==> config.mk <==
export PLATFORM = asap7
export DESIGN_NAME = musa_muldiv_flat
export DESIGN_NICKNAME = d
export VERILOG_FILES = /design/src/rtl/musa_muldiv_pkg.sv /design/src/rtl/musa_muldiv_if.sv /design/src/rtl/musa_div_step.sv /design/src/rtl/musa_muldiv.sv /design/src/flat_wrapper.sv
export SDC_FILE = /design/constraint.sdc
export NUM_CORES = 1
export LEC_CHECK = 0
export BUFFER_PORTS_ARGS = -buffer_cell BUFx4_ASAP7_75t_R
export CAP_MARGIN = 10
export CORE_MARGIN = 2
export CORE_UTILIZATION = 45
export CORNER = BC
export DETAILED_ROUTE_END_ITERATION = 7
export HOLD_SLACK_MARGIN = 8.0
export SYNTH_ARGS = -nofsm -noshare
export SYNTH_HDL_FRONTEND = slang
export SYNTH_SLANG_ARGS = --single-unit
==> constraint.sdc <==
# times in ps, capacitances in fF
create_clock -name clock -period 1350 [get_ports clock]
set_input_delay 135 -clock clock [delete_from_list [all_inputs] [get_ports clock]]
set_output_delay 135 -clock clock [all_outputs]
set_load 5 [all_outputs]
==> src/rtl/musa_muldiv_pkg.sv <==
// musa_muldiv_pkg: shared definitions for the MUSA multiply/divide unit.
//   - MIPS funct codes served by the unit (FUNCT_MULT .. FUNCT_MTLO)
//   - state encoding for the iterative controller
//   - small decode helpers (is_mul, is_div, is_muldiv, is_signed_op)
package musa_muldiv_pkg;

    localparam logic [5:0] FUNCT_MFHI  = 6'h10;
    localparam logic [5:0] FUNCT_MTHI  = 6'h11;
    localparam logic [5:0] FUNCT_MFLO  = 6'h12;
    localparam logic [5:0] FUNCT_MTLO  = 6'h13;
    localparam logic [5:0] FUNCT_MULT  = 6'h18;
    localparam logic [5:0] FUNCT_MULTU = 6'h19;
    localparam logic [5:0] FUNCT_DIV   = 6'h1A;
    localparam logic [5:0] FUNCT_DIVU  = 6'h1B;

    // Controller state type; encodings kept as plain constants so the
    // values stay stable for older tools and waveform decoders.
    typedef logic [1:0] state_t;
    localparam state_t StIdle = 2'd0;
    localparam state_t StCalc = 2'd1;
    localparam state_t StFix  = 2'd2;
    localparam state_t StDone = 2'd3;

    function automatic logic is_mul(input logic [5:0] f);
        return (f == FUNCT_MULT) || (f == FUNCT_MULTU);
    endfunction

    function automatic logic is_div(input logic [5:0] f);
        return (f == FUNCT_DIV) || (f == FUNCT_DIVU);
    endfunction

    function automatic logic is_muldiv(input logic [5:0] f);
        return is_mul(f) || is_div(f);
    endfunction

    function automatic logic is_signed_op(input logic [5:0] f);
        return (f == FUNCT_MULT) || (f == FUNCT_DIV);
    endfunction

endpackage

==> src/rtl/musa_muldiv_if.sv <==
// musa_muldiv_if: request/response bundle between the EX stage and musa_muldiv.
//   master: drives start, func, data_a, data_b; observes busy, done, div_zero,
//           illegal, result.
//   slave : the multiply/divide unit.
interface musa_muldiv_if #(
    parameter int unsigned WIDTH = 32
);
    logic             start;
    logic [5:0]       func;
    logic [WIDTH-1:0] data_a;
    logic [WIDTH-1:0] data_b;
    logic             busy;
    logic             done;
    logic             div_zero;
    logic             illegal;
    logic [WIDTH-1:0] result;

    modport master (
        output start, func, data_a, data_b,
        input  busy, done, div_zero, illegal, result
    );

    modport slave (
        input  start, func, data_a, data_b,
        output busy, done, div_zero, illegal, result
    );
endinterface

==> src/rtl/musa_div_step.sv <==
// musa_div_step: one combinational restoring-division step.
//   rem_in  : current partial remainder (always < divisor)
//   bit_in  : next dividend bit shifted in
//   divisor : divisor magnitude (non-zero)
//   rem_out : next partial remainder
//   q_bit   : quotient bit produced by this step
module musa_div_step #(
    parameter int unsigned WIDTH = 32
) (
    input  logic [WIDTH-1:0] rem_in,
    input  logic             bit_in,
    input  logic [WIDTH-1:0] divisor,
    output logic [WIDTH-1:0] rem_out,
    output logic             q_bit
);
    logic [WIDTH:0] shifted;
    logic [WIDTH:0] diff;

    always_comb begin
        shifted = {rem_in, bit_in};
        diff    = shifted - {1'b0, divisor};
        // shifted < 2*divisor, so the MSB of diff is exactly the borrow.
        q_bit   = ~diff[WIDTH];
        rem_out = q_bit ? diff[WIDTH-1:0] : shifted[WIDTH-1:0];
    end
endmodule

==> src/rtl/musa_muldiv.sv <==
// musa_muldiv: iterative multiply/divide unit with HI/LO registers.
//   clock, reset : rising-edge clock, asynchronous active-high reset
//   bus (slave)  : start/func/data_a/data_b request; busy/done/div_zero/
//                  illegal/result response (result = HI on MFHI, LO on MFLO)
// Build option: MUSA_MULDIV_DIV_EN adds the divider and DIV/DIVU; without it
// DIV/DIVU raise illegal and leave HI/LO untouched.
module musa_muldiv
    import musa_muldiv_pkg::*;
#(
    parameter int unsigned WIDTH = 32  // must match the width of bus
) (
    input logic          clock,
    input logic          reset,
    musa_muldiv_if.slave bus
);
    localparam int unsigned   CntW    = $clog2(WIDTH);
    localparam logic [CntW-1:0] CntInit = CntW'(WIDTH - 1);

    state_t             state_q, state_d;
    logic [CntW-1:0]    cnt_q, cnt_d;
    // Multiply: {partial product, multiplier}. Divide: {remainder, dividend/quotient}.
    logic [2*WIDTH-1:0] acc_q, acc_d;
    logic [WIDTH-1:0]   mcand_q, mcand_d;  // multiplicand or divisor magnitude
    logic [WIDTH-1:0]   hi_q, hi_d, lo_q, lo_d;
    logic               neg_res_q, neg_res_d;
    logic               div_zero_q, div_zero_d;
    logic               illegal_q, illegal_d;

    logic               busy, accept, op_signed, sign_a, sign_b, div_ok, skip_calc;
    logic [WIDTH-1:0]   mag_a, mag_b;
    logic [WIDTH:0]     mul_sum;
    logic [2*WIDTH-1:0] mul_next, step_next, prod_fix, fix_val;

    assign busy      = (state_q == StCalc) || (state_q == StFix);
    assign accept    = bus.start && !busy;
    assign op_signed = is_signed_op(bus.func);
    assign sign_a    = op_signed && bus.data_a[WIDTH-1];
    assign sign_b    = op_signed && bus.data_b[WIDTH-1];
    assign mag_a     = sign_a ? -bus.data_a : bus.data_a;
    assign mag_b     = sign_b ? -bus.data_b : bus.data_b;

    // Shift-add: add multiplicand when the current multiplier bit is set,
    // then shift the whole accumulator right keeping the carry.
    assign mul_sum  = {1'b0, acc_q[2*WIDTH-1:WIDTH]}
                    + ({1'b0, mcand_q} & {(WIDTH+1){acc_q[0]}});
    assign mul_next = {mul_sum, acc_q[WIDTH-1:1]};
    assign prod_fix = neg_res_q ? -acc_q : acc_q;

`ifdef MUSA_MULDIV_DIV_EN
    logic               op_div_q, op_div_d;
    logic               dz_q, dz_d;
    logic               neg_rem_q, neg_rem_d;
    logic [WIDTH-1:0]   div_rem, quot_fix, rem_fix;
    logic               div_qbit;
    logic [2*WIDTH-1:0] div_next;

    musa_div_step #(
        .WIDTH (WIDTH)
    ) u_div_step (
        .rem_in  (acc_q[2*WIDTH-1:WIDTH]),
        .bit_in  (acc_q[WIDTH-1]),
        .divisor (mcand_q),
        .rem_out (div_rem),
        .q_bit   (div_qbit)
    );

    assign div_next  = {div_rem, acc_q[WIDTH-2:0], div_qbit};
    assign quot_fix  = neg_res_q ? -acc_q[WIDTH-1:0] : acc_q[WIDTH-1:0];
    assign rem_fix   = neg_rem_q ? -acc_q[2*WIDTH-1:WIDTH] : acc_q[2*WIDTH-1:WIDTH];
    assign div_ok    = is_div(bus.func);
    assign step_next = op_div_q ? div_next : mul_next;
    assign fix_val   = op_div_q ? {rem_fix, quot_fix} : prod_fix;
    // Zero divisor: the first CALC cycle goes straight to FIX without stepping.
    assign skip_calc = dz_q;
`else
    assign div_ok    = 1'b0;
    assign step_next = mul_next;
    assign fix_val   = prod_fix;
    assign skip_calc = 1'b0;
`endif

    always_comb begin
        state_d    = state_q;
        cnt_d      = cnt_q;
        acc_d      = acc_q;
        mcand_d    = mcand_q;
        hi_d       = hi_q;
        lo_d       = lo_q;
        neg_res_d  = neg_res_q;
        div_zero_d = div_zero_q;
        illegal_d  = 1'b0;
`ifdef MUSA_MULDIV_DIV_EN
        op_div_d   = op_div_q;
        dz_d       = dz_q;
        neg_rem_d  = neg_rem_q;
`endif
        case (state_q)
            StCalc: begin
                if (skip_calc) begin
                    state_d = StFix;
                end else begin
                    acc_d = step_next;
                    if (cnt_q == '0) state_d = StFix;
                    else             cnt_d   = cnt_q - 1'b1;
                end
            end
            StFix: begin
                hi_d    = fix_val[2*WIDTH-1:WIDTH];
                lo_d    = fix_val[WIDTH-1:0];
                state_d = StDone;
            end
            StDone:  state_d = StIdle;
            default: ;
        endcase

        // Requests are taken in IDLE and DONE; DONE acceptance gives back-to-back ops.
        if (accept) begin
            if (is_mul(bus.func) || div_ok) begin
                state_d    = StCalc;
                cnt_d      = CntInit;
                neg_res_d  = sign_a ^ sign_b;
                div_zero_d = 1'b0;
                mcand_d    = mag_a;
                acc_d      = {{WIDTH{1'b0}}, mag_b};
`ifdef MUSA_MULDIV_DIV_EN
                op_div_d   = div_ok;
                dz_d       = 1'b0;
                neg_rem_d  = sign_a;
                if (div_ok) begin
                    mcand_d = mag_b;
                    acc_d   = {{WIDTH{1'b0}}, mag_a};
                    if (bus.data_b == '0) begin
                        dz_d       = 1'b1;
                        div_zero_d = 1'b1;
                        neg_res_d  = 1'b0;
                        neg_rem_d  = 1'b0;
                        acc_d      = {bus.data_a, {WIDTH{1'b1}}};
                    end
                end
`endif
            end else if (bus.func == FUNCT_MTHI) begin
                hi_d = bus.data_a;
            end else if (bus.func == FUNCT_MTLO) begin
                lo_d = bus.data_a;
            end else if ((bus.func != FUNCT_MFHI) && (bus.func != FUNCT_MFLO)) begin
                illegal_d = 1'b1;
            end
        end
    end

    always_ff @(posedge clock or posedge reset) begin
        if (reset) begin
            state_q    <= StIdle;
            cnt_q      <= '0;
            acc_q      <= '0;
            mcand_q    <= '0;
            hi_q       <= '0;
            lo_q       <= '0;
            neg_res_q  <= 1'b0;
            div_zero_q <= 1'b0;
            illegal_q  <= 1'b0;
        end else begin
            state_q    <= state_d;
            cnt_q      <= cnt_d;
            acc_q      <= acc_d;
            mcand_q    <= mcand_d;
            hi_q       <= hi_d;
            lo_q       <= lo_d;
            neg_res_q  <= neg_res_d;
            div_zero_q <= div_zero_d;
            illegal_q  <= illegal_d;
        end
    end

`ifdef MUSA_MULDIV_DIV_EN
    always_ff @(posedge clock or posedge reset) begin
        if (reset) begin
            op_div_q  <= 1'b0;
            dz_q      <= 1'b0;
            neg_rem_q <= 1'b0;
        end else begin
            op_div_q  <= op_div_d;
            dz_q      <= dz_d;
            neg_rem_q <= neg_rem_d;
        end
    end
`endif

    assign bus.busy     = busy;
    assign bus.done     = (state_q == StDone);
    assign bus.div_zero = div_zero_q;
    assign bus.illegal  = illegal_q;

    always_comb begin
        bus.result = '0;
        if (bus.func == FUNCT_MFHI)      bus.result = hi_q;
        else if (bus.func == FUNCT_MFLO) bus.result = lo_q;
    end
endmodule

==> src/flat_wrapper.sv <==
// flat-port wrapper written by rule: the top's interface ports become plain ports
module musa_muldiv_flat import musa_muldiv_pkg::*;
#(
    parameter int unsigned WIDTH = 32                                
)
  (clock, reset, bus_start, bus_func, bus_data_a, bus_data_b, bus_busy, bus_done, bus_div_zero, bus_illegal, bus_result);
  musa_muldiv_if #(.WIDTH(WIDTH)) bus_i ();
  input logic clock;
  input logic reset;
  input wire logic [$bits(bus_i.start)-1:0] bus_start;
  input wire logic [$bits(bus_i.func)-1:0] bus_func;
  input wire logic [$bits(bus_i.data_a)-1:0] bus_data_a;
  input wire logic [$bits(bus_i.data_b)-1:0] bus_data_b;
  output wire logic [$bits(bus_i.busy)-1:0] bus_busy;
  output wire logic [$bits(bus_i.done)-1:0] bus_done;
  output wire logic [$bits(bus_i.div_zero)-1:0] bus_div_zero;
  output wire logic [$bits(bus_i.illegal)-1:0] bus_illegal;
  output wire logic [$bits(bus_i.result)-1:0] bus_result;
  assign bus_i.start = bus_start;
  assign bus_i.func = bus_func;
  assign bus_i.data_a = bus_data_a;
  assign bus_i.data_b = bus_data_b;
  assign bus_busy = bus_i.busy;
  assign bus_done = bus_i.done;
  assign bus_div_zero = bus_i.div_zero;
  assign bus_illegal = bus_i.illegal;
  assign bus_result = bus_i.result;
  musa_muldiv #(.WIDTH(WIDTH)) u_core (.clock(clock), .reset(reset), .bus(bus_i));
endmodule
Word-level counts from Yosys, hierarchy flattened
Index checks and enable logic that the tools add are counted.

Register bits after elaboration: 169. Input bits: 73. Output and inout port bits: 36. Logic and storage cells: 67.

$add $sub $neg: 5. Equal/unequal tests: 12. Multiplexer cells: 30. Bitwise gates (word level): 2. Reduce and logical (&&, ||, !) cells: 10.

Operators with widths (count): two-way mux 32 bit (13); two-way mux 64 bit (4); negator 32 bit (2); negator 64 bit (1); equality test 6 x 5 -> 1 bit, second input constant (7); adder 32 x 33 -> 33 bit (1); bitwise AND 32 x 33 -> 33 bit (1); two-way mux 5 bit (4); inequality test 6 x 5 -> 1 bit, second input constant (2); two-way mux 2 bit (3); case mux 2 bit (3 select lines) (1); zero test 5 bit (1); two-way mux 1 bit (5); subtractor 5 x 1 -> 5 bit, second input constant (1); equality test 2 bit, second input constant (2); logical AND 1 bit (4); logical OR 1 bit (3); equality test 2 x 1 -> 1 bit, second input constant (1); AND reduction 2 bit (1); zero test 1 bit (1); bitwise XOR 1 bit (1).

Logic depth before layout (Yosys ltp)
Gate-level depths: netlist of run 1.

Depth after elaboration: 7. Gate-level depth with buffers: 18. Gate-level depth less buffers: 12.

Worst setup path after synthesis of run 1
Ideal clock, no wire load.

Path kind: in2reg. Start: input bus_data_a[0]. End: register u_core.mcand_q[30]. Setup time: 14.7 ps. Arrival time: 441.4 ps. Data required time: 1335.3 ps. Slack: 894.0 ps. Stages: 11. Path buffers: 1. Cells stage by stage: BUFx6f OR5x1 OR5x1 OR5x1 OR4x2 OR4x2 OR3x2 OR3x2 OA21x2 XNOR2x1 OA21x2.

Word-level cells in the longest chain between the ends: 2.

RTL lines: start: declaration (RTL line flat_wrapper.sv:12) `input wire logic [$bits(bus_i.data_a)-1:0] bus_data_a;`; negator 32 bit (RTL line musa_muldiv.sv:39) `assign mag_a = sign_a ? -bus.data_a : bus.data_a;`; two-way mux 32 bit (RTL line musa_muldiv.sv:39); end signal: assignment (RTL line musa_muldiv.sv:166) `mcand_q <= mcand_d;`; end: declaration (RTL line musa_muldiv.sv:23) `logic [WIDTH-1:0] mcand_q, mcand_d;`.

No other way between the ends. A chain may end at the register's enable or synchronous reset.

Worst setup path in the final report of run 1
Start: register u_core.acc_q[0]. End: register u_core.acc_q[57].

Word-level cells in the longest chain between the ends: 5.

RTL lines: start: declaration (RTL line musa_muldiv.sv:22) `logic [2*WIDTH-1:0] acc_q, acc_d;`; start signal: assignment (RTL line musa_muldiv.sv:155) `acc_q <= '0;`; start signal: assignment (RTL line musa_muldiv.sv:165) `acc_q <= acc_d;`; bitwise AND 32 x 33 -> 33 bit (*) (RTL line musa_muldiv.sv:45) `+ ({1'b0, mcand_q} & {(WIDTH+1){acc_q[0]}});`; adder 32 x 33 -> 33 bit (*) (RTL line musa_muldiv.sv:45); two-way mux 64 bit (*) (RTL line musa_muldiv.sv:97) `case (state_q)`; two-way mux 64 bit (RTL line musa_muldiv.sv:118) `if (is_mul(bus.func) || div_ok) begin`; two-way mux 64 bit (*) (RTL line musa_muldiv.sv:117) `if (accept) begin`; via u_core.acc_d[57] (RTL line musa_muldiv.sv:22).

Mark *: on every way through the listed nets, which the timed path passes. The rest lies on a longest branch.

==> PnR_summary.wiki, run 1 <==
{| class="wikitable"
! Metric !! Value
|-
| M3 layer wire length in the routed design || ~2.8 mm
|-
| CORE AREA || about 450 um2
|-
| Outcome || completed
|-
| Non-Filler Cell Area, Final || approximately 230 um2
|-
| Biggest fanout along the worst timing path || 72
|-
| CTS H-tree depth || 4
|-
| Number of post-CTS setup repair buffers || 0
|-
| Min-Delay Endpoint || u_core.cnt_q[4]
|-
| Non-filler cells in the finished layout || between 1500 and 2000
|-
| Initial cell density of the core || 0.461
|-
| Class of the tightest hold or removal check || register to register
|-
| CTS Buffer Depth || 2
|-
| Number of sinks driven by the clock tree || 169
|-
| Floorplan die width || between 20 and 30 um
|-
| FILL cells || 2400
|-
| Worst path setup slack after routing || slightly above 800 ps
|-
| Drt first pass iters || 4
|-
| Post-DP Area || 221 um2
|-
| Worst setup timing slack at the placement stage || 854 ps
|-
| Relative slew slack || 0.319
|-
| Cell area after synthesis || 208 um2
|-
| Floorplan row count || between 70 and 80
|-
| Path depth of the worst reg2reg path || 13
|-
| Vias per std cell || about 8.4
|-
| Share of the clock period used by the worst path after layout || 0.394
|-
| Sum of M4 wire segment lengths after detailed routing || 555 um
|-
| Dominant combinational cell family by area after synthesis || compound AO/OA/AOI/OAI gates
|-
| Simple-gate share of the synthesized area || 0.210
|-
| Weighted congestion reported at the end of routability-driven placement || ~0.60
|-
| Sum Neg Setup Slack || 0 ps
|-
| PnR Total Power || about 1.5 mW
|-
| Placed wire-length estimate || just over 4 mm
|-
| Count of final hold-check violations || 0
|-
| Yosys cell types || 39
|-
| Category of the critical setup timing path || register to register
|-
| Floorplan die area || around 650 um2
|-
| N_diodes || 0
|-
| Compound-cell area share of the yosys netlist || 0.246
|-
| Share of the yosys chip area belonging to registers || 0.309
|-
| Max Transition Viols Final || 0
|-
| Growth of design area from synthesis to finish || 10.4%
|-
| Number of resized instances in the post-cts repair step || 0
|-
| Count of hold buffers inserted by post-cts repair || 0
|-
| Via count of the first global-routing pass || roughly 14000
|-
| Origin of the worst setup path || u_core.acc_q[0]
|-
| Kind of start point of the critical path || register
|-
| Data arrival time at the worst-slack endpoint || between 500 and 600 ps
|-
| Number of synthesized register bits || roughly 170
|-
| Final-stage net count || 1809
|-
| Final core area utilization || 0.509
|-
| Worst hold path startpoint || u_core.cnt_q[4]
|-
| Adder-cell area share of the yosys netlist || 0.0187
|-
| Synth async-reset ratio || 1.00
|-
| Number of failing setup endpoints in the final timing report || 0
|-
| Setup repair after global routing missed its margin || no
|-
| Number of placed instances with taps included || approximately 1900
|-
| Clk slew on worst S/H paths || approximately 12 ps
|-
| Final critical delay including setup and external delays || between 500 and 600 ps
|-
| Drt total wl || ~5.6 mm
|-
| Achievable clock frequency || between 1.5 and 2 GHz
|-
| Number of buffer cells added on primary ports || 107
|-
| Endpoint type of the worst setup path || register
|-
| Global-route wire length before repair || ~8.2 mm
|-
| Actual transition at the worst max-transition pin || roughly 220 ps
|-
| Final setup skew || around 7.7 ps
|-
| Synthesized-area fraction occupied by xor and xnor cells || 0.145
|-
| Starting DRC count in detailed routing || around 530
|-
| Leakage power || 137 nW
|-
| Terminus of the critical flop-to-flop path || u_core.acc_q[57]
|-
| All-layer global routing usage || 0.102
|-
| Clock tree from TritonCTS || done
|-
| Number of buffers created by CTS || 17
|-
| Fin Hold WS || ~42 ps
|-
| Insertion delay of the later-clocked pin in the worst-skew pair || between 60 and 70 ps
|-
| Total of max-cap violations || 0
|-
| Worst hold path depth || 1
|-
| Vias after detailed routing || 16000
|-
| Top FF cell, synth || DFFASRHQNx1
|-
| Launching point of the worst reg2reg path || u_core.acc_q[0]
|-
| Post-synthesis cell count || between 1500 and 2000
|-
| Maximum number of pins on one net before global-route repair || about 110
|-
| Drt wl/cell || 2.96 um
|-
| Top-Level Pins || approximately 110
|-
| Post-Syn Area per Cell || approximately 0.13 um2
|-
| Die height || approximately 25 um
|-
| Total congestion overflow after global routing || 0
|-
| Required time reported for the critical path endpoint || about 1400 ps
|-
| DRC || 0
|-
| Power density over cell area || roughly 6700 nW/um2
|-
| Peak ir drop on the vdd network || slightly above 3 mV
|-
| Wire length on M2 || around 2.2 mm
|-
| Proportion of layout cells with a drive suffix above 1 || 0.364
|-
| Setup slack of the worst register-to-register path || ~800 ps
|-
| Yosys warns || 1
|-
| CTS root buffer || BUFx8
|-
| Post-route ant nets || 0
|}
## metal layers
layer	vias to the layer above	share of wire	GRT usage
M2	9265	0.39	0.242
M7	-	0	0
M3	1028	0.49	0.202
M6	0	0	0
M5	0	0.027	0.0243
M1	5637	-	-
M4	116	0.098	0.0297
## cell usage after synthesis (47+ instances only)
master / instances / share of area
DFFASRHQNx1: 169 / 0.31
AO21x1: 147 / 0.062
XNOR2x2: 142 / 0.11
BUFx2: 135 / 0.047
INVx1: 106 / 0.022
NAND2x1: 98 / 0.041
OA21x2: 91 / 0.045
NOR2x1: 80 / 0.034
AND3x1: 78 / 0.033
OA211x2: 61 / 0.034
AND2x2: 48 / 0.020
OR2x2: 48 / 0.020
OR3x1: 47 / 0.020
## state kept, by name (all words and copies together), names as in the netlist
| register | cells |
|---|---|
| u_core.neg_res_q | 1 |
| u_core.cnt_q | 5 |
| u_core.mcand_q | 32 |
| u_core.state_q | 2 |
| u_core.bus.illegal | 1 |
| u_core.lo_q | 32 |
| u_core.hi_q | 32 |
| u_core.acc_q | 64 |
## power breakdown
group	internal (mW)	switching [mW]
clock	0.136	0.0915
combinational	0.505	0.354
sequential	0.313	0.147
total	0.954	0.592
## logic make-up (layout without fill, tap and decap cells)
logic type	count (synthesis)	after routing
flip-flops	169	169
buffers and inverters	242	255
other	2	170
adder cells (fa/ha/maj)	29	29
AND/OR/NAND/NOR	479	479
XOR/XNOR	188	188
AO/OA/AOI/OAI	458	458
## layout by cell type, fill, tap and decap left out, types with 43 or more instances in the layout
| cell type | count |
|---|---|
| NOR2x1 | 80 |
| XNOR2x2 | 142 |
| AND2x2 | 48 |
| NAND2x1 | 97 |
| AO221x1 | 45 |
| XOR2x2 | 45 |
| OR3x1 | 47 |
| OA21x2 | 91 |
| OAI22x1 | 43 |
| OR2x2 | 48 |
| AND3x1 | 78 |
| INVx1 | 105 |
| DFFASRHQNx1 | 169 |
| OA211x2 | 61 |
| TIEHIx1 | 169 |
| BUFx4 | 107 |
| AO21x1 | 147 |
## worst max-delay path: stages (launching register included)
cell         delay (ps)
DFFASRHQNx1         113
BUFx3                66
OR3x1                53
FAx1                 25
INVx1                15
OR2x2                20
MAJx2                19
OA21x2               19
OA22x2               24
OAI21x1              20
AO21x1               23
AO21x1               16
XNOR2x2              25
OAI21x1               8
## final cells by class
cell class              instances  area, um2  share of cell area
clock buffers                  22       6.20              0.0270
well taps                     156       4.55              0.0199
multi-input cells            1154        129               0.562
flip-flops and latches        169       64.1               0.280
clock inverters                10       1.59             0.00694
tie cells                     170       7.44              0.0324
repair buffers                117       11.9              0.0517
inverters                     106       4.67              0.0204
## how the worst max path moves through the flow
stage / slack (ps) / endpoint
final: 818 / u_core.acc_q[57]
after global routing: 814 / u_core.acc_q[37]
after CTS: 852 / u_core.acc_q[57]
after detailed placement: 854 / u_core.acc_q[59]
after global placement: 856 / u_core.acc_q[57]
after floorplan: 894 / u_core.mcand_q[30]
Power figures use the tool's default switching activity.
==> inputs of run 2 (changes only) <==
ABC_AREA = 1   (was not set)
clock period = 490 ps   (was 1350 ps; I/O delays follow)
==> run 2 against run 1 <==
Net effect:
- clock skew grew 0.31 ps
- cell count grew 24%
- sequential power up 140%
==> PnR_summary.wiki, run 2 <==
{| class="wikitable"
! Metric !! Value
|-
| Sum of M4 wire segment lengths after detailed routing || 648 um (was 555 um)
|-
| CTS root buffer || BUFx8 (unchanged)
|-
| Most frequent cell after synthesis || INVx1 (was DFFASRHQNx1)
|-
| Via count of the first global-routing pass || 16100 (was 13600)
|-
| Share of the yosys chip area belonging to registers || 0.274 (was 0.309)
|-
| Top-Level Pins || 109 (unchanged)
|-
| Proportion of total power due to net switching || 0.478 (was 0.383)
|-
| PnR Total Power || 4.59 mW (was 1.55 mW)
|-
| Reg power frac || 0.241 (was 0.297)
|-
| Total of max-cap violations || 0 (unchanged)
|-
| DRC || 0 (unchanged)
|-
| Post-synth top area cell || DFFASRHQNx1 (unchanged)
|-
| CORE AREA || 509 um2 (was 450 um2)
|-
| Global-route wire length before repair || 9.75 mm (was 8.21 mm)
|-
| Vias per std cell || 7.80 (was 8.43)
|-
| Drt total wl || 6.59 mm (was 5.64 mm)
|-
| Peak ir drop on the vdd network || 5.21 mV (was 3.07 mV)
|-
| Top FF cell, synth || DFFASRHQNx1 (unchanged)
|-
| Actual transition at the worst max-transition pin || 189 ps (was 218 ps)
|-
| Class of the tightest hold or removal check || input port to register (was register to register)
|-
| Data arrival time at the worst-slack endpoint || 441 ps (was 578 ps)
|-
| Post-synthesis cell count || 1937 (was 1567)
|-
| Total congestion overflow after global routing || 0 (unchanged)
|-
| Post-Syn Area per Cell || 0.121 um2 (was 0.132 um2)
|-
| Proportion of layout cells with a drive suffix above 1 || 0.250 (was 0.364)
|-
| Setup repair after global routing missed its margin || no (unchanged)
|-
| Portion of total power attributed to combinational logic || 0.621 (was 0.556)
|-
| Power density over cell area || 17500 nW/um2 (was 6740 nW/um2)
|-
| Outcome || completed (unchanged)
|-
| Area share of the largest cell type after synthesis || 0.274 (was 0.309)
|-
| Weighted congestion reported at the end of routability-driven placement || 0.602 (was 0.597)
|-
| Synth async-reset ratio || 1.00 (unchanged)
|-
| Starting DRC count in detailed routing || 372 (was 531)
|-
| Achievable clock frequency || 2.58 GHz (was 1.88 GHz)
|-
| Number of buffers created by CTS || 17 (unchanged)
|-
| Final-stage net count || 2257 (was 1809)
|-
| Maximum number of pins on one net before global-route repair || 76 (was 114)
|-
| Cell area after synthesis || 234 um2 (was 208 um2)
|-
| Worst hold path startpoint || bus_data_b[28] (was u_core.cnt_q[4])
|-
| Flip-flop count of the largest register, all copies and words added || 64 (unchanged)
|-
| Number of sinks driven by the clock tree || 169 (unchanged)
|-
| Number of buffer cells added on primary ports || 107 (unchanged)
|-
| CTS H-tree depth || 4 (unchanged)
|-
| All-layer global routing usage || 0.109 (was 0.102)
|-
| Leading cell types in the layout, fill and taps excluded || 284 x INVx1, 197 x NOR2x1, 169 x DFFASRHQNx1, 169 x TIEHIx1, 146 x AOI21x1 (was 169 x DFFASRHQNx1, 169 x TIEHIx1, 147 x AO21x1, 142 x XNOR2x2, 107 x BUFx4)
|-
| Largest register by flop count || u_core.acc_q (unchanged)
|-
| Floorplan die width || 26.8 um (was 25.5 um)
|-
| Clock tree from TritonCTS || done (unchanged)
|-
| Number of synthesized register bits || 169 (unchanged)
|-
| N_diodes || 0 (unchanged)
|-
| Vias after detailed routing || 18400 (was 16000)
|-
| Initial cell density of the core || 0.459 (was 0.461)
|-
| Floorplan row count || 83 (was 78)
|-
| M3 layer wire length in the routed design || 3.30 mm (was 2.76 mm)
|-
| Terminus of the critical flop-to-flop path || u_core.acc_q[37] (was u_core.acc_q[57])
|-
| Relative slew slack || 0.409 (was 0.319)
|-
| Drt first pass iters || 4 (unchanged)
|-
| Yosys cell types || 46 (was 39)
|-
| Die height || 26.8 um (was 25.5 um)
|-
| Clk slew on worst S/H paths || 11 ps (was 12 ps)
|-
| Number of failing setup endpoints in the final timing report || 0 (unchanged)
|-
| Count of final hold-check violations || 0 (unchanged)
|-
| Kind of start point of the critical path || register (unchanged)
|-
| Sw Pwr || 2.19 mW (was 592 uW)
|-
| Final setup skew || 8.04 ps (was 7.73 ps)
|-
| Floorplan die area || 718 um2 (was 649 um2)
|-
| Max Transition Viols Final || 0 (unchanged)
|-
| Yosys warns || 1 (unchanged)
|-
| Post-route ant nets || 0 (unchanged)
|-
| Required time reported for the critical path endpoint || 543 ps (was 1396 ps)
|-
| Sum Neg Setup Slack || 0 ps (unchanged)
|-
| Cell-internal power || 2.39 mW (was 954 uW)
|-
| Final critical delay including setup and external delays || 388 ps (was 532 ps)
|-
| Setup slack of the worst register-to-register path || 102 ps (was 818 ps)
|-
| Leading cell type in the layout, fill and taps excluded || INVx1
|-
| Worst hold path depth || 4 (was 1)
|-
| Drt wl/cell || 2.79 um (was 2.96 um)
|-
| Post-DP Area || 252 um2 (was 221 um2)
|-
| Wire length on M2 || 2.48 mm (was 2.17 mm)
|-
| Path depth of the worst reg2reg path || 8 (was 13)
|-
| Placed wire-length estimate || 5.21 mm (was 4.05 mm)
|-
| Category of the critical setup timing path || register to register (unchanged)
|-
| Endpoint type of the worst setup path || register (unchanged)
|-
| Non-Filler Cell Area, Final || 262 um2 (was 229 um2)
|-
| Launching point of the worst reg2reg path || u_core.state_q[0] (was u_core.acc_q[0])
|-
| Number of resized instances in the post-cts repair step || 0 (unchanged)
|-
| Post-synth top cells || 285 x INVx1, 198 x NOR2x1, 169 x DFFASRHQNx1 (was 169 x DFFASRHQNx1, 147 x AO21x1, 142 x XNOR2x2)
|-
| Growth of design area from synthesis to finish || 11.8% (was 10.4%)
|-
| Biggest fanout along the worst timing path || 50 (was 72)
|-
| Power share of the clock group || 0.137 (was 0.147)
|-
| Share of the clock period used by the worst path after layout || 0.791 (was 0.394)
|-
| CTS Buffer Depth || 2 (unchanged)
|-
| Biggest area contributors in the synthesized netlist || DFFASRHQNx1 27%, NOR2x1 7.4%, AOI21x1 7.3% (was DFFASRHQNx1 31%, XNOR2x2 11%, AO21x1 6.2%)
|-
| Min-Delay Endpoint || u_core.acc_q[28] (was u_core.cnt_q[4])
|-
| Insertion delay of the later-clocked pin in the worst-skew pair || 65 ps (about the same)
|-
| Leakage power || 150 nW (was 137 nW)
|}
-- run 2: worst max-delay path by stage --
stage | startpoint | slack, ps | endpoint
floorplan | reset | 123 | u_core.acc_q[0]
global placement | u_core.state_q[0] | 120 | u_core.acc_q[37]
detailed placement | u_core.state_q[0] | 117 | u_core.acc_q[37]
CTS | u_core.state_q[0] | 112 | u_core.acc_q[37]
global route | u_core.state_q[0] | 93 | u_core.acc_q[37]
finish | u_core.state_q[0] | 102 | u_core.acc_q[37]
-- run 2: power groups by stage --
stage,Sequential (mW),Clock [mW],Combinational [mW]
4_1_cts,1.10,0.635,2.83
3_3_place_gp,1.11,0,2.81
3_5_place_dp,1.11,0,2.82
6_report,1.11,0.630,2.85
2_1_floorplan,1.03,0,2.55
5_1_grt,1.12,0.654,2.97
-- run 2: cells by family after synthesis --
kind of cell,after synthesis,synth area share
compound gates,586,0.276
xor+xnor,110,0.0760
fa+ha+maj,3,0.00200
buf+inv,392,0.0882
flops,169,0.274
other cells,2,0.000374
simple gates,675,0.283
-- run 2: worst max-delay path, cell delays in order, from the launching register on --
cell         delay, ps
DFFASRHQNx1         59
INVx2               41
NOR2x2              16
INVx1               12
AND3x2              24
AND2x4              43
NOR2x1              67
INVx1               77
OAI22x1             15
-- run 2: area by class of cell --
| class | count | area, um2 |
|---|---|---|
| Clock buffer | 21 | 6.02 |
| Tap cell | 166 | 4.84 |
| Inverter | 303 | 13.6 |
| Multi-Input combinational cell | 1374 | 149 |
| Timing Repair Buffer | 148 | 14.4 |
| Sequential cell | 169 | 64.1 |
| Clock inverter | 11 | 2.04 |
| Tie cell | 170 | 7.44 |
| Fill cell | 2789 | 248 |
-- run 2: per-stage QoR --
step            util  instances  hold WS (ps)  setup slack, ps
5_1_grt        0.513       2362          9.32             93.5
2_1_floorplan      -       2105          36.9              123
4_1_cts        0.513       2362          8.06              112
3_3_place_gp   0.494       2309          37.8              120
3_5_place_dp   0.494       2309          38.1              117
6_report       0.513       2362          11.7              102
-- run 2: what timing repair did --
item                                   in CTS  in global routing
setup endpoints to repair                   0                  0
setup buffers                               0                  0
hold buffers                               21                  0
endpoints found under the hold margin      32                  0
-- run 2: metal layers --
metal,vias to the layer above,track usage,share of wire
M6,0,0,0
M1,6743,-,-
M2,10500,0.249,0.38
M4,111,0.0312,0.098
M3,1115,0.225,0.50
M7,-,0,0
M5,0,0.0228,0.024
==> inputs of run 3 (changes only) <==
clock period = 400 ps   (was 490 ps; I/O delays follow)
==> run 3 against run 2 <==
Net effect:
- critical path depth up 1
- sequential cell count unchanged
- largest power group unchanged
- final area up 1.3%
- critical endpoint is now u_core.acc_q[18]
- die area unchanged
==> PnR_summary.wiki, run 3 (synthesis gave the netlist of run 2 again) <==
{| class="wikitable"
! Metric !! Value
|-
| Outcome || completed (unchanged)
|-
| CTS Buffer Depth || 2 (unchanged)
|-
| Sequential Area || 64.1 um2 (unchanged)
|-
| Total congestion overflow after global routing || 0 (unchanged)
|-
| Floorplan row count || 83 (unchanged)
|-
| Drt first pass iters || 4 (unchanged)
|-
| PnR Total Power || 5.66 mW (was 4.59 mW)
|-
| Final-stage net count || 2293 (was 2257)
|-
| Leakage power || 152 nW (was 150 nW)
|-
| Setup slack of the worst register-to-register path || 32 ps (was 102 ps)
|-
| Number of resized instances in the post-cts repair step || 0 (unchanged)
|-
| Launching point of the worst reg2reg path || u_core.state_q[1] (was u_core.state_q[0])
|-
| Endpoint type of the worst setup path || register (unchanged)
|-
| Clk slew on worst S/H paths || 12 ps (was 11 ps)
|-
| Sum Neg Setup Slack || 0 ps (unchanged)
|-
| N_diodes || 0 (unchanged)
|-
| Die height || 26.8 um (unchanged)
|-
| Data arrival time at the worst-slack endpoint || 414 ps (was 441 ps)
|-
| Global-route wire length before repair || 9.96 mm (was 9.75 mm)
|-
| CTS H-tree depth || 4 (unchanged)
|-
| Origin of the worst setup path || u_core.state_q[1] (was u_core.state_q[0])
|-
| Drt wl/cell || 2.79 um (about the same)
|-
| Number of failing setup endpoints in the final timing report || 0 (unchanged)
|-
| Leading cell type in the layout, fill and taps excluded || INVx1 (unchanged)
|-
| Relative slew slack || 0.355 (was 0.409)
|-
| Actual transition at the worst max-transition pin || 206 ps (was 189 ps)
|-
| Final setup skew || 6.75 ps (was 8.04 ps)
|-
| Proportion of layout cells with a drive suffix above 1 || 0.262 (was 0.250)
|-
| Leading cell types in the layout, fill and taps excluded || 284 x INVx1, 197 x NOR2x1, 169 x DFFASRHQNx1, 169 x TIEHIx1, 146 x AOI21x1 (unchanged)
|-
| CTS root buffer || BUFx8 (unchanged)
|-
| Via count of the first global-routing pass || 16300 (was 16100)
|-
| Drt total wl || 6.69 mm (was 6.59 mm)
|-
| M3 layer wire length in the routed design || 3.37 mm (was 3.30 mm)
|-
| CORE AREA || 509 um2 (unchanged)
|-
| Growth of design area from synthesis to finish || 13.2% (was 11.8%)
|-
| Floorplan die width || 26.8 um (unchanged)
|-
| Maximum number of pins on one net before global-route repair || 75 (was 76)
|-
| Biggest fanout along the worst timing path || 43 (was 50)
|-
| Total of max-cap violations || 0 (unchanged)
|-
| Achievable clock frequency || 2.71 GHz (was 2.58 GHz)
|-
| Number of buffer cells added on primary ports || 107 (unchanged)
|-
| Setup repair after global routing missed its margin || no (unchanged)
|-
| Kind of start point of the critical path || register (unchanged)
|-
| Final critical delay including setup and external delays || 368 ps (was 388 ps)
|-
| Count of final hold-check violations || 0 (unchanged)
|-
| Starting DRC count in detailed routing || 357 (was 372)
|-
| Post-route ant nets || 0 (unchanged)
|-
| Category of the critical setup timing path || register to register (unchanged)
|-
| Path depth of the worst reg2reg path || 9 (was 8)
|-
| Number of buffers created by CTS || 17 (unchanged)
|-
| Peak ir drop on the vdd network || 7.06 mV (was 5.21 mV)
|-
| Clock tree from TritonCTS || done (unchanged)
|-
| Wire length on M2 || 2.53 mm (was 2.48 mm)
|-
| Critical path endpoint || u_core.acc_q[18] (was u_core.acc_q[37])
|-
| Class of the tightest hold or removal check || input port to register (unchanged)
|-
| Share of the clock period used by the worst path after layout || 0.921 (was 0.791)
|-
| Vias after detailed routing || 18600 (was 18400)
|-
| Insertion delay of the later-clocked pin in the worst-skew pair || 65 ps (about the same)
|-
| Area taken by multi-input logic gates || 149 um2 (unchanged)
|-
| Power density over cell area || 21400 nW/um2 (was 17500 nW/um2)
|-
| Flip-flop count of the largest register, all copies and words added || 64 (unchanged)
|-
| Required time reported for the critical path endpoint || 446 ps (was 543 ps)
|-
| Initial cell density of the core || 0.459 (unchanged)
|-
| Vias per std cell || 7.75 (was 7.80)
|-
| All-layer global routing usage || 0.111 (was 0.109)
|-
| Largest register by flop count || u_core.acc_q (unchanged)
|-
| FILL cells || 2846 (was 2789)
|-
| Weighted congestion reported at the end of routability-driven placement || 0.608 (was 0.602)
|-
| Max Transition Viols Final || 0 (unchanged)
|-
| Floorplan die area || 718 um2 (unchanged)
|-
| Placed wire-length estimate || 5.26 mm (was 5.21 mm)
|-
| Sum of M4 wire segment lengths after detailed routing || 647 um (was 648 um)
|-
| DRC || 0 (unchanged)
|-
| Number of sinks driven by the clock tree || 169 (unchanged)
|-
| Terminus of the critical flop-to-flop path || u_core.acc_q[18] (was u_core.acc_q[37])
|-
| Top-Level Pins || 109 (unchanged)
|}
-- run 3: cell type report --
type                    count  area share
tie cells                 170      0.0281
flip-flops and latches    169       0.242
inverters                 303      0.0513
clock inverters            11     0.00914
well taps                 166      0.0183
multi-input cells        1374       0.563
repair buffers            184      0.0646
clock buffers              21      0.0233
-- run 3: layer usage --
metal,part of all wire,track usage
M2,0.38,0.255
M3,0.50,0.230
M4,0.097,0.0333
M5,0.021,0.0215
M6,0.00045,0
M7,0,0
-- run 3: power by group --
part           leakage, nW  internal [mW]  switching [mW]  total, mW
Combinational          125           1.47            2.05       3.52
Sequential            19.4           1.02           0.329       1.35
Clock                 7.14          0.467           0.320      0.787
Total                  152           2.96            2.70       5.66
-- run 3: worst max-delay path, cell delays in order (launching register included) --
cell and delay [ps]:
DFFASRHQNx1 68, INVx2 21, NOR2x2 11, INVx2 8, AND3x2 33, AND2x4 44, INVx1 75, AO21x1 35
AO21x1 18, OAI21x1 6
-- run 3: what timing repair did --
item	CTS	global route
hold buffers	53	0
hold endpoints to repair	59	0
endpoints found under the setup margin	0	0
setup buffers	0	0
-- run 3: how the worst min path moves through the flow --
| stage | start | end | slack [ps] | cells after the start |
|---|---|---|---|---|
| detailed placement | u_core.cnt_q[4] | u_core.cnt_q[4] | 39 | 1 |
| floorplan | u_core.cnt_q[4] | u_core.cnt_q[4] | 37 | 1 |
| global placement | u_core.cnt_q[4] | u_core.cnt_q[4] | 38 | 1 |
| CTS | bus_data_a[14] | u_core.lo_q[14] | 8 | 3 |
| global route | bus_data_a[14] | u_core.lo_q[14] | 8 | 3 |
| finish | bus_data_a[14] | u_core.lo_q[14] | 12 | 3 |
-- run 3: stage by stage --
step | util | hold WS [ps] | cell area [um2] | std cells | setup WS, ps
floorplan | - | 36.9 | 241 | 2105 | 42.1
global placement | 0.495 | 38.4 | 252 | 2313 | 54.1
detailed placement | 0.495 | 38.8 | 252 | 2313 | 51.9
CTS | 0.520 | 8.01 | 265 | 2398 | 46.0
global route | 0.520 | 8.19 | 265 | 2398 | 25.1
finish | 0.520 | 11.6 | 265 | 2398 | 31.6
